==> src/rtl/spi_msg_ctrl_if.sv <==
// Byte-interface and register-bus signals of the SPI message controller.
// The controller connects through master; the byte interface and register file connect through slave.
interface spi_msg_ctrl_if;
  logic       ssActive;
  logic       byteRxValid;
  logic [7:0] byteRx;
  logic [7:0] byteTx;
  logic [6:0] regAddr;
  logic       regWrEn;
  logic [7:0] regWrData;
  logic       regRdEn;
  logic [7:0] regRdData;
  logic       msgActive;
  logic       msgDone;
  logic [7:0] byteCount;
  logic       overrun;

  modport master (
    input  ssActive, byteRxValid, byteRx, regRdData,
    output byteTx, regAddr, regWrEn, regWrData, regRdEn,
    output msgActive, msgDone, byteCount, overrun
  );

  modport slave (
    output ssActive, byteRxValid, byteRx, regRdData,
    input  byteTx, regAddr, regWrEn, regWrData, regRdEn,
    input  msgActive, msgDone, byteCount, overrun
  );
endinterface

==> src/rtl/spi_msg_ctrl.sv <==
// SPI message controller: decodes {rw, addr} command bytes and streams
// register reads/writes with auto-incrementing address.
module spi_msg_ctrl #(
  parameter logic [7:0] STATUS_BYTE = 8'hA5,
  parameter logic [7:0] FILL_BYTE   = 8'hFF
) (
  input  logic          sysClk,
  input  logic          usrReset,
  spi_msg_ctrl_if.master bus_io
);

  typedef enum logic [2:0] {StIdle, StCmd, StWrite, StFetch, StRead} state_e;

  state_e     state_q, state_d;
  logic       ss_q, ss_d;
  logic       fetch_wait_q, fetch_wait_d;
  logic [6:0] addr_q, addr_d;
  logic [7:0] byte_tx_q, byte_tx_d;
  logic       wr_en_q, wr_en_d;
  logic [7:0] wr_data_q, wr_data_d;
  logic [7:0] count_q, count_d;
  logic       overrun_q, overrun_d;
  logic       rx_ok;

  // A byte coinciding with slave-select deassertion is dropped.
  assign rx_ok = bus_io.ssActive && bus_io.byteRxValid && (state_q != StIdle);

  always_ff @(posedge sysClk or posedge usrReset) begin
    if (usrReset) begin
      state_q      <= StIdle;
      ss_q         <= 1'b1;  // forces a fresh rising edge after reset
      fetch_wait_q <= 1'b0;
      addr_q       <= 7'd0;
      byte_tx_q    <= STATUS_BYTE;
      wr_en_q      <= 1'b0;
      wr_data_q    <= 8'd0;
      count_q      <= 8'd0;
      overrun_q    <= 1'b0;
    end else begin
      state_q      <= state_d;
      ss_q         <= ss_d;
      fetch_wait_q <= fetch_wait_d;
      addr_q       <= addr_d;
      byte_tx_q    <= byte_tx_d;
      wr_en_q      <= wr_en_d;
      wr_data_q    <= wr_data_d;
      count_q      <= count_d;
      overrun_q    <= overrun_d;
    end
  end

  always_comb begin
    state_d      = state_q;
    ss_d         = bus_io.ssActive;
    fetch_wait_d = fetch_wait_q;
    addr_d       = addr_q;
    byte_tx_d    = byte_tx_q;
    wr_en_d      = 1'b0;
    wr_data_d    = wr_data_q;
    count_d      = count_q;
    overrun_d    = overrun_q;

    if (rx_ok && (count_q != 8'hFF)) count_d = count_q + 8'd1;
    // Address advances in the cycle after the write strobe is issued.
    if (wr_en_q) addr_d = addr_q + 7'd1;

    unique case (state_q)
      StIdle: begin
        byte_tx_d = STATUS_BYTE;
        if (bus_io.ssActive && !ss_q) begin
          state_d   = StCmd;
          count_d   = 8'd0;
          overrun_d = 1'b0;
        end
      end
      StCmd: begin
        if (rx_ok) begin
          addr_d       = bus_io.byteRx[6:0];
          fetch_wait_d = 1'b0;
          if (bus_io.byteRx[7]) begin
            state_d = StFetch;
          end else begin
            state_d   = StWrite;
            byte_tx_d = FILL_BYTE;
          end
        end
      end
      StWrite: begin
        if (rx_ok) begin
          wr_en_d   = 1'b1;
          wr_data_d = bus_io.byteRx;
        end
      end
      StFetch: begin
        if (rx_ok) overrun_d = 1'b1;
        if (fetch_wait_q) begin
          byte_tx_d    = bus_io.regRdData;
          state_d      = StRead;
          fetch_wait_d = 1'b0;
        end else begin
          fetch_wait_d = 1'b1;
        end
      end
      StRead: begin
        if (rx_ok) begin
          addr_d       = addr_q + 7'd1;
          state_d      = StFetch;
          fetch_wait_d = 1'b0;
        end
      end
      default: state_d = StIdle;
    endcase

    if (!bus_io.ssActive) begin
      state_d      = StIdle;
      byte_tx_d    = STATUS_BYTE;
      fetch_wait_d = 1'b0;
    end
  end

  always_comb begin
    bus_io.msgActive = (state_q != StIdle);
    bus_io.msgDone   = (state_q != StIdle) && !bus_io.ssActive && (count_q != 8'd0);
    bus_io.regRdEn   = (state_q == StFetch) && !fetch_wait_q && bus_io.ssActive;
    bus_io.regWrEn   = wr_en_q;
    bus_io.regAddr   = addr_q;
    bus_io.regWrData = wr_data_q;
    bus_io.byteTx    = byte_tx_q;
    bus_io.byteCount = count_q;
    bus_io.overrun   = overrun_q;
  end

endmodule

==> src/flat_wrapper.sv <==
// flat-port wrapper written by rule: the top's interface ports become plain ports
module spi_msg_ctrl_flat 
#(
  parameter logic [7:0] STATUS_BYTE = 8'hA5,
  parameter logic [7:0] FILL_BYTE   = 8'hFF
)
  (sysClk, usrReset, bus_io_ssActive, bus_io_byteRxValid, bus_io_byteRx, bus_io_regRdData, bus_io_byteTx, bus_io_regAddr, bus_io_regWrEn, bus_io_regWrData, bus_io_regRdEn, bus_io_msgActive, bus_io_msgDone, bus_io_byteCount, bus_io_overrun);
  spi_msg_ctrl_if bus_io_i ();
  input  logic sysClk;
  input  logic usrReset;
  input wire logic [$bits(bus_io_i.ssActive)-1:0] bus_io_ssActive;
  input wire logic [$bits(bus_io_i.byteRxValid)-1:0] bus_io_byteRxValid;
  input wire logic [$bits(bus_io_i.byteRx)-1:0] bus_io_byteRx;
  input wire logic [$bits(bus_io_i.regRdData)-1:0] bus_io_regRdData;
  output wire logic [$bits(bus_io_i.byteTx)-1:0] bus_io_byteTx;
  output wire logic [$bits(bus_io_i.regAddr)-1:0] bus_io_regAddr;
  output wire logic [$bits(bus_io_i.regWrEn)-1:0] bus_io_regWrEn;
  output wire logic [$bits(bus_io_i.regWrData)-1:0] bus_io_regWrData;
  output wire logic [$bits(bus_io_i.regRdEn)-1:0] bus_io_regRdEn;
  output wire logic [$bits(bus_io_i.msgActive)-1:0] bus_io_msgActive;
  output wire logic [$bits(bus_io_i.msgDone)-1:0] bus_io_msgDone;
  output wire logic [$bits(bus_io_i.byteCount)-1:0] bus_io_byteCount;
  output wire logic [$bits(bus_io_i.overrun)-1:0] bus_io_overrun;
  assign bus_io_i.ssActive = bus_io_ssActive;
  assign bus_io_i.byteRxValid = bus_io_byteRxValid;
  assign bus_io_i.byteRx = bus_io_byteRx;
  assign bus_io_i.regRdData = bus_io_regRdData;
  assign bus_io_byteTx = bus_io_i.byteTx;
  assign bus_io_regAddr = bus_io_i.regAddr;
  assign bus_io_regWrEn = bus_io_i.regWrEn;
  assign bus_io_regWrData = bus_io_i.regWrData;
  assign bus_io_regRdEn = bus_io_i.regRdEn;
  assign bus_io_msgActive = bus_io_i.msgActive;
  assign bus_io_msgDone = bus_io_i.msgDone;
  assign bus_io_byteCount = bus_io_i.byteCount;
  assign bus_io_overrun = bus_io_i.overrun;
  spi_msg_ctrl #(.STATUS_BYTE(STATUS_BYTE), .FILL_BYTE(FILL_BYTE)) u_core (.sysClk(sysClk), .usrReset(usrReset), .bus_io(bus_io_i));
endmodule
==> config.mk <==
export PLATFORM = ihp-sg13g2
export DESIGN_NAME = spi_msg_ctrl_flat
export DESIGN_NICKNAME = d
export VERILOG_FILES = /design/src/rtl/spi_msg_ctrl_if.sv /design/src/rtl/spi_msg_ctrl.sv /design/src/flat_wrapper.sv
export SDC_FILE = /design/constraint.sdc
export NUM_CORES = 1
export LEC_CHECK = 0
export ABC_CLOCK_PERIOD_IN_PS = 2450
export BUFFER_PORTS_ARGS = -buffer_cell sg13g2_buf_2
export CELL_PAD_IN_SITES_DETAIL_PLACEMENT = 1
export CELL_PAD_IN_SITES_GLOBAL_PLACEMENT = 1
export CORE_AREA = 30 30 103 159
export DETAILED_ROUTE_END_ITERATION = 8
export DIE_AREA = 0 0 133 189
export GPL_ROUTABILITY_DRIVEN = 0
export GPL_TIMING_DRIVEN = 0
export PLACE_DENSITY = 0.91
export SLEW_MARGIN = 20
export SYNTH_ARGS = -nofsm -noshare
export SYNTH_HDL_FRONTEND = slang
export SYNTH_SLANG_ARGS = --single-unit
==> constraint.sdc <==
create_clock -name sysClk -period 2.45 [get_ports sysClk]
set_input_delay 0.245 -clock sysClk [delete_from_list [all_inputs] [get_ports sysClk]]
set_output_delay 0.245 -clock sysClk [all_outputs]
set_load 0.01 [all_outputs]
==> results.md, run 1 <==
- Post-route ant nets: 0
- Layout Utilization: between 50% and 60%
- Num Clock Sinks: 38
- Via-per-instance ratio: 6.509
- Yosys warning total: 1
- Fraction of layout cells with a size suffix above 1: 23.46%
- Max_slew headroom: between 80 and 90%
- Core Region: approximately 9300 µm²
- HPWL Detailed: 8386 µm
- CTS tree: built
- Register area: 1862 µm²
- Total power: 1.648 mW
- Leakage power: 272.3 nW
- Maximum vdd drop: 2195 µV
- Post-Syn Nets: 262
- Average routed wire per standard cell: 32.05 µm
- Slew @ Worst Pin: 0.3154 ns
- PwrDens: 348.1 nW/µm²
- Mean Syn Cell Area: ~16 µm²
- Hold Slack: 0.2091 ns
- Commonest cells after routing, fill and taps aside: buf_2 (61), dfrbpq_1 (38), inv_1 (21), buf_1 (21), mux2_1 (20)
- Final setup fails: 0
- Antenna violations before repair: 0
- Post-DP Area: roughly 4600 µm²
- Vias in the first global route: 2049
- Critical Path Fanout Max: 8
- CTS Buf Count: 9
- Critical Path RT: 2.20 ns
- Vias: 2109
- Netlist area before placement: 3979 µm²
- Maximum clock path buffer count: 2
- Largest net degree at the start of global routing: 9
- Initial DRC count: 168
- Port bufs: between 50 and 60
- Skew final: 0.009286 ns
- Max-fanout violation count: 0
- Gr ovfl total: 0
- Setup TNS: 0 ns
- Drt pass-1 iters: 4
- # diodes: 0
- Minimum clock period after layout: 1.542 ns
- WL final: between 10000 and 15000 µm
- CTS H-Tree Depth: 3
- Area of the multi-input gates: 1849 µm²
- First-pass GRT wire length: 15570 µm
- Final Cycle Share: 62.95%
- Rows: 34
- RSZ-0062 raised after global routing: false
- Synth Register Bits: 38
- Commonest non-fill, non-tap cell in the layout: buf_2
- Sequential fraction of the synthesis area: 46.79%
- Io pins: 56
- Fill cells: between 600 and 700
- Clock latency on the worst-skew pair: 0.24 ns
- Tot GR Track Use: 5.799%
- TAP cells: 0
- Clock slew at reported path FFs: 0.05 ns
- Layout area overhead: 18.97%
- Worst Setup End Kind: output pin
- Hold crit path type: in2reg
- Reg2Reg Setup Slack: 1.00 ns
- Fmax: 648.4 MHz
- Pins Over Slew Limit: 0
- CP startpoint kind: flip-flop
- Post-Syn Instances: 242
- Yosys cell types: 31
- Total die area: 25140 µm²
- DIE HEIGHT: between 150 and 200 µm
- Crit path DAT: 1.30 ns
- Nets: 344
- Clock root cell: buf_4
- Run status: complete, no violations
- Post-CTS setup buffer count: 0
- CP Class: reg2out
- Final Instance Area: 4734 µm²
- Initial Utilization: 42.72%
- Max cap viols: 0
- # hold bufs at CTS: 0
- Final Hold Viols: 0
- Die width: 133 µm
- CTS resizes: 0
- DRC: 0
==> stage by stage <==
step | setup WS, ns | std cells
floorplan | 1.336 | 242
global placement | 1.000 | 296
detailed placement | 0.8772 | 313
CTS | 0.9070 | 324
global route | 0.7946 | 324
finish | 0.9078 | 324
==> cells by family (layout without fill, tap and decap cells) <==
| kind of cell | after synthesis | count (layout) | share of synthesized area, % |
|---|---|---|---|
| multiplexers | 20 | 20 | 9.121 |
| AND/OR/NAND/NOR | 91 | 91 | 21.52 |
| AO/OA/AOI/OAI | 54 | 54 | 13.99 |
| XOR/XNOR | 5 | 5 | 1.824 |
| flip-flops | 38 | 38 | 46.79 |
| buffers and inverters | 34 | 116 | 6.749 |
==> final timing paths <==
| check | start | to | depth (start not counted) |
|---|---|---|---|
| setup / recovery | u_core.state_q[0]$_DFFE_PP0P_ | bus_io_msgDone | 5 |
| hold / removal | bus_io_byteRx[0] | u_core.bus_io.regWrData[0]$_DFFE_PP0P_ | 2 |
| setup reg to reg | u_core.state_q[0]$_DFFE_PP0P_ | u_core.bus_io.regAddr[5]$_DFF_PP0_ | 6 |
| hold reg to reg | u_core.bus_io.overrun$_DFFE_PP0P_ | u_core.bus_io.overrun$_DFFE_PP0P_ | 2 |
| max in group asynchronous | usrReset | u_core.bus_io.byteCount[7]$_DFF_PP0_ | 4 |
| min in group asynchronous | usrReset | u_core.bus_io.regWrData[0]$_DFFE_PP0P_ | 3 |
==> state kept, by name, indices dropped and copies added (netlist names) <==
| register | flops |
|---|---|
| u_core.bus_io.regWrEn | 1 |
| u_core.bus_io.byteCount | 8 |
| u_core.bus_io.overrun | 1 |
| u_core.bus_io.regWrData | 8 |
| u_core.fetch_wait_q | 1 |
| u_core.bus_io.byteTx | 8 |
| u_core.ss_q | 1 |
| u_core.state_q | 3 |
| u_core.bus_io.regAddr | 7 |
==> report_power, final <==
group | internal [mW] | switching [mW] | total, mW
clock network | 0.137 | 0.155 | 0.292
registers | 0.961 | 0.0502 | 1.01
logic | 0.165 | 0.179 | 0.344
==> worst max-delay path, cell delays in order, from the launching register on <==
cell	delay [ns]
dfrbpq_1	0.24
buf_2	0.13
buf_1	0.18
nor2_1	0.15
a221oi_1	0.22
buf_2	0.14
==> routing by layer <==
layer	share of wire [%]	wire length, µm	global-route usage [%]
Metal2	64	6615	18.06
Metal5	0	0	0
Metal3	33	3407	6.482
Metal4	3.5	360	0
==> Yosys cell counts <==
cell type	n	area (µm²)
nor4_1	4	43.55
buf_4	1	14.52
nand2b_1	4	36.29
nor2_1	18	130.6
buf_2	7	63.50
o21ai_1	18	163.3
and4_1	3	43.55
or3_1	3	38.10
xor2_1	2	29.03
nand2_1	9	65.32
buf_8	2	47.17
and2_1	8	72.58
or2_1	3	27.22
inv_4	1	10.89
inv_1	19	103.4
a22oi_1	9	97.64
a221oi_1	6	87.09
a21o_1	5	63.50
nand3b_1	6	76.20
nand4_1	4	43.55
mux2_1	20	362.9
buf_1	4	29.03
nor2b_1	5	45.36
nand2_2	1	10.89
and3_1	2	25.40
nor3_1	5	45.36
xnor2_1	3	43.55
dfrbpq_1	38	1862
nor3_2	1	16.33
nand3_1	15	136.1
a21oi_1	16	145.2
==> cell type report <==
class,instances,area share (%)
plain buffers,14,3.258
clock buffers,9,2.760
clock inverters,2,0.2300
inverters,20,2.415
multi-input cells,170,39.06
flip-flops and latches,38,39.33
repair buffers,71,12.96
Power figures use the tool's default switching activity.
==> run 2, diff against run 1 <==
--- a/config.mk
+++ b/config.mk
@@ -5,16 +5,16 @@
 export SDC_FILE = /design/constraint.sdc
 export NUM_CORES = 1
 export LEC_CHECK = 0
-export ABC_CLOCK_PERIOD_IN_PS = 2450
+export ABC_CLOCK_PERIOD_IN_PS = 1300
 export BUFFER_PORTS_ARGS = -buffer_cell sg13g2_buf_2
 export CELL_PAD_IN_SITES_DETAIL_PLACEMENT = 1
 export CELL_PAD_IN_SITES_GLOBAL_PLACEMENT = 1
-export CORE_AREA = 30 30 103 159
+export CORE_AREA = 30 30 108 168
 export DETAILED_ROUTE_END_ITERATION = 8
-export DIE_AREA = 0 0 133 189
+export DIE_AREA = 0 0 138 198
 export GPL_ROUTABILITY_DRIVEN = 0
 export GPL_TIMING_DRIVEN = 0
-export PLACE_DENSITY = 0.91
+export PLACE_DENSITY = 0.84
 export SLEW_MARGIN = 20
 export SYNTH_ARGS = -nofsm -noshare
 export SYNTH_HDL_FRONTEND = slang
==> constraint.sdc (replaced) <==
create_clock -name sysClk -period 1.3 [get_ports sysClk]
set_input_delay 0.13 -clock sysClk [delete_from_list [all_inputs] [get_ports sysClk]]
set_output_delay 0.13 -clock sysClk [all_outputs]
set_load 0.01 [all_outputs]
==> results.md, run 2 (synthesis gave the netlist of run 1 again) <==
- Maximum vdd drop: between 4000 and 5000 µV
- Wire length on Metal3: 3382 µm
- Antenna violations before repair: 0
- Critical Path Fanout Max: 8
- Initial Utilization: 37.60%
- Drt pass-1 iters: 4
- # diodes: 0
- Minimum clock period after layout: 1.222 ns
- Clock slew at reported path FFs: 0.04 ns
- CP startpoint kind: flip-flop
- Largest net degree at the start of global routing: 9
- Maximum clock path buffer count: 2
- Core Region: 10580 µm²
- Fmax: 818.3 MHz
- Initial DRC count: 161
- Metal2 Wirelength: ~6600 µm
- Pins Over Slew Limit: 0
- Critical Path RT: between 1 and 1.5 ns
- CTS tree: built
- Area of the multi-input gates: 1856 µm²
- Average routed wire per standard cell: 32.25 µm
- Leakage power: around 350 nW
- Die width: 138 µm
- CP most frequent cell: buf_1
- DRC: 0
- Fraction of layout cells with a size suffix above 1: a little over a quarter
- Io pins: 56
- Crit path DAT: 1.33 ns
- Layout area overhead: 20.43%
- Vias in the first global route: 2086
- Final setup fails: 0
- Fill cells: 757
- Critical path depth in cells: 7
- Min-delay src: bus_io_ssActive
- First-pass GRT wire length: approximately 15000 µm
- Final Hold Viols: 0
- Max-fanout violation count: 0
- Commonest cells after routing, fill and taps aside: buf_2 (64), dfrbpq_1 (36), inv_1 (20), mux2_1 (20), o21ai_1 (18)
- Post-route ant nets: 0
- TAP cells: 0
- Crit-path leading delay family: buffers and inverters
- Port bufs: 54
- Rows: 36
- Final Instance Area: 4792 µm²
- Hold crit path type: in2reg
- CTS Buf Count: 9
- FF-to-FF Start: u_core.state_q[1]$_DFFE_PP0P_
- CP Class: reg2reg
- Max_slew headroom: 86.55%
- Clock root cell: buf_4
- Post-Place Worst Slack: -0.1482 ns
- Clock latency on the worst-skew pair: approximately 0.23 ns
- Slew @ Worst Pin: 0.3372 ns
- Worst setup path end: u_core.bus_io.regAddr[5]$_DFF_PP0_
- WL final: 10510 µm
- WL Metal4: a little over 500 µm
- Worst Setup End Kind: flip-flop
- # hold bufs at CTS: 0
- DIE HEIGHT: 198 µm
- Worst r2r path cells: 7
- Nets: 346
- Skew final: about 0.0028 ns
- Run status: complete, no violations
- Register area: 1865 µm²
- Via-per-instance ratio: 6.491
- Crit path buffers/inverters: 4
- Max cap viols: 0
- Critical-path cell list: buf_8 -> buf_2 -> buf_1 -> buf_1 -> nor3_1 -> a221oi_1 -> a22oi_1
- Slowest stage delay, CP: 0.20 ns
- Reg2Reg Setup Slack: 0.08 ns
- Total power: 3.105 mW
- Final Cycle Share: between 90% and 100%
- CP Launch Point: u_core.state_q[1]$_DFFE_PP0P_
- CTS H-Tree Depth: 3
- Total die area: around 27000 µm²
- Worst setup margin: 0.07790 ns
- Tot GR Track Use: 5.228%
- R2R Path End: u_core.bus_io.regAddr[5]$_DFF_PP0_
- Slowest-stage cell, CP: buf_1
- Layout Utilization: between 40 and 50%
- Post-DP Area: approximately 4600 µm²
- Commonest non-fill, non-tap cell in the layout: buf_2
- Num Clock Sinks: 38
- Gr ovfl total: 0
- RSZ-0062 raised after global routing: false
- Vias: between 2000 and 2500
- PwrDens: 647.9 nW/µm²
- HPWL Detailed: 8352 µm
- Setup TNS: 0 ns
run 2: changes by cell type in the layout (fill, tap and decap cells not counted), sizes merged:
| cell | delta |
|---|---|
| buf | +2 |
run 2: how the worst min path moves through the flow:
| stage | end | cells past startpoint |
|---|---|---|
| final | u_core.ss_q$_DFF_PP1_ | 2 |
| after global routing | u_core.ss_q$_DFF_PP1_ | 2 |
| after CTS | u_core.ss_q$_DFF_PP1_ | 2 |
| after detailed placement | u_core.bus_io.overrun$_DFFE_PP0P_ | 2 |
| after global placement | u_core.bus_io.overrun$_DFFE_PP0P_ | 2 |
| after floorplan | u_core.bus_io.regWrData[0]$_DFFE_PP0P_ | 1 |
run 2: power breakdown:
| part | switching (mW) | internal, mW |
|---|---|---|
| Sequential | 0.0911 | 1.81 |
| Clock | 0.273 | 0.258 |
| Combinational | 0.347 | 0.321 |
run 2: layer usage:
layer   track usage (%)  up-vias  share of wire (%)
Metal5                0        -                  0
Metal4           0.3341        0                4.9
Metal3            5.674       63                 32
Metal2            16.30      997                 63
Metal1                -     1056                  -
run 2: metrics by stage:
step                      std cells  hold WS [ns]
after floorplan                 242        0.2592
after global placement          296        0.2832
after detailed placement        313        0.2903
after CTS                       325       0.08187
after global routing            326       0.06287
final                           326       0.09781
run 2: worst reg2reg max path, stage delays in order, from the launching register on:
cell and delay (ns):
dfrbpq_1 0.19, buf_8 0.08, buf_2 0.12, buf_1 0.13, buf_1 0.20, nor3_1 0.11
a221oi_1 0.17, a22oi_1 0.10
run 2: final cells by class:
class	instances	share of cell area [%]
sequential	38	38.92
clock inverter	2	0.2272
inverter	20	2.499
buffer	14	3.256
timing repair buffer	73	13.63
multi-input combinational	170	38.74
clock buffer	9	2.726
run 2: timing repair:
item,4_1_cts,5_1_grt
endpoints found under the setup margin,12,13
gates resized for setup,7,8
pin swaps,1,4
setup buffers,1,1
gates cloned,0,0
==> run 3, diff against run 2 <==
--- a/config.mk
+++ b/config.mk
@@ -5,16 +5,16 @@
 export SDC_FILE = /design/constraint.sdc
 export NUM_CORES = 1
 export LEC_CHECK = 0
-export ABC_CLOCK_PERIOD_IN_PS = 1300
+export ABC_CLOCK_PERIOD_IN_PS = 1200
 export BUFFER_PORTS_ARGS = -buffer_cell sg13g2_buf_2
 export CELL_PAD_IN_SITES_DETAIL_PLACEMENT = 1
 export CELL_PAD_IN_SITES_GLOBAL_PLACEMENT = 1
-export CORE_AREA = 30 30 108 168
+export CORE_AREA = 30 30 104 162
 export DETAILED_ROUTE_END_ITERATION = 8
-export DIE_AREA = 0 0 138 198
+export DIE_AREA = 0 0 134 192
 export GPL_ROUTABILITY_DRIVEN = 0
 export GPL_TIMING_DRIVEN = 0
-export PLACE_DENSITY = 0.84
+export PLACE_DENSITY = 0.88
 export SLEW_MARGIN = 20
 export SYNTH_ARGS = -nofsm -noshare
 export SYNTH_HDL_FRONTEND = slang
==> constraint.sdc (replaced) <==
create_clock -name sysClk -period 1.2 [get_ports sysClk]
set_input_delay 0.12 -clock sysClk [delete_from_list [all_inputs] [get_ports sysClk]]
set_output_delay 0.12 -clock sysClk [all_outputs]
set_load 0.01 [all_outputs]
==> results.md, run 3 (synthesis gave the netlist of run 1 again) <==
- Worst Setup End Kind: flip-flop
- Vias: about 2100
- Nets: 352
- Slew @ Worst Pin: ~0.27 ns
- Hold Slack: 0.09960 ns
- Drt pass-1 iters: 4
- Power share of the clock group: approximately 17%
- Clock root cell: buf_4
- CTS tree: built
- DRC: 0
- Port bufs: 54
- Post-DP Area: between 4000 and 5000 µm²
- TAP cells: 0
- Run status: complete, no violations
- Layout area overhead: 23.30%
- Pins Over Slew Limit: 0
- Comb pwr share: 22.3%
- Initial DRC count: about 170
- Rows: 34
- Finished Layout Cells: 332
- Max cap viols: 0
- Total die area: 25730 µm²
- CP Class: reg2reg
- Largest net degree at the start of global routing: 9
- Post-route ant nets: 0
- Commonest non-fill, non-tap cell in the layout: buf_2
- Worst setup margin: 0.06184 ns
- Max-fanout violation count: 0
- First-pass GRT wire length: 15800 µm
- Clock latency on the worst-skew pair: 0.22 ns
- Fraction of layout cells with a size suffix above 1: 29.22%
- Final Instance Area: roughly 4900 µm²
- Minimum clock period after layout: between 1 and 1.5 ns
- Critical Path RT: 1.30 ns
- Crit path DAT: 1.23 ns
- Maximum clock path buffer count: 2
- Core Region: between 9000 and 10000 µm²
- Tot GR Track Use: between 5 and 6%
- Gr ovfl total: 0
- Final Cycle Share: 94.85%
- Average routed wire per standard cell: around 32 µm
- Final Hold Viols: 0
- Critical Path Fanout Max: 8
- # diodes: 0
- Post-Place Worst Slack: -0.2288 ns
- WL final: 10520 µm
- CTS Buf Count: 9
- Commonest cells after routing, fill and taps aside: buf_2 (67), dfrbpq_1 (35), inv_1 (20), mux2_1 (20)
- DIE HEIGHT: 192 µm
- HPWL Detailed: between 8000 and 9000 µm
- Leakage power: 274.7 nW
- Antenna violations before repair: 0
- Pint: 2.622 mW
- Skew final: 0.004327 ns
- Max_slew headroom: 89.41%
- Cells after DPL: ~310
- Fmax: 878.6 MHz
- Hold crit path type: in2reg
- Final setup fails: 0
- Vias in the first global route: 2171
- Sequential power share: 61.2%
- Die width: 134 µm
- Total power: 3.376 mW
- Maximum vdd drop: roughly 6000 µV
- Initial Utilization: between 40% and 50%
- CP startpoint kind: flip-flop
- PwrDens: 688.2 nW/µm²
- Via-per-instance ratio: 6.367
- Setup TNS: 0 ns
- Net Switching: 0.7541 mW
- Clock slew at reported path FFs: 0.04 ns
- Num Clock Sinks: 38
- # hold bufs at CTS: 0
- Net Sw Frac: between 20 and 25%
- Io pins: 56
- Layout Utilization: 51.98%
- CTS H-Tree Depth: 3
-- run 3: area by class of cell --
| cell class | instances | area (µm²) |
|---|---|---|
| sequential | 38 | 1867 |
| timing repair buffer | 81 | 780.2 |
| fill | 672 | 4532 |
| multi-input combinational | 170 | 1878 |
| inverter | 20 | 116.1 |
| clock buffer | 9 | 130.6 |
| clock inverter | 2 | 10.89 |
| buffer | 12 | 123.4 |
-- run 3: critical path: stages (launching register included) --
cell and delay, ns:
dfrbpq_2 0.22, buf_2 0.10, buf_4 0.12, nand2b_1 0.09, buf_4 0.11, nor3_1 0.15
a221oi_1 0.11, a22oi_1 0.10
-- run 3: path summary, 6_finish.rpt --
kind	startpoint	end	slack [ns]	depth (start not counted)
worst max-delay path	u_core.state_q[0]$_DFFE_PP0P_	u_core.bus_io.regAddr[5]$_DFF_PP0_	0.06	7
worst min-delay path	bus_io_byteRx[7]	u_core.bus_io.regWrData[7]$_DFFE_PP0P_	0.1	2
worst max register to register	u_core.state_q[0]$_DFFE_PP0P_	u_core.bus_io.regAddr[5]$_DFF_PP0_	0.06	7
worst min register to register	u_core.bus_io.overrun$_DFFE_PP0P_	u_core.bus_io.overrun$_DFFE_PP0P_	0.30	2
max in group asynchronous	usrReset	u_core.bus_io.regWrData[2]$_DFFE_PP0P_	0.46	4
min in group asynchronous	usrReset	u_core.bus_io.regWrData[0]$_DFFE_PP0P_	0.33	3
-- run 3: power groups by stage --
| stage | clock network [mW] | logic, mW | registers [mW] |
|---|---|---|---|
| 6_report | 0.560 | 0.751 | 2.07 |
| 3_3_place_gp | 0 | 0.679 | 2.08 |
| 3_5_place_dp | 0 | 0.714 | 2.09 |
| 2_1_floorplan | 0 | 0.376 | 2.10 |
| 5_1_grt | 0.620 | 0.838 | 2.09 |
| 4_1_cts | 0.582 | 0.734 | 2.07 |
-- run 3: layer usage --
layer	up-vias	global-route usage [%]	routed length, µm
Metal1	1066	-	-
Metal2	964	16.97	6117
Metal3	84	6.987	3589
Metal4	0	0.1433	809
Metal5	-	0	0
-- run 3: repair_timing --
action	4_1_cts	5_1_grt
setup buffers	3	8
gates resized for setup	13	14
endpoints found under the setup margin	25	23
pin swaps	4	3
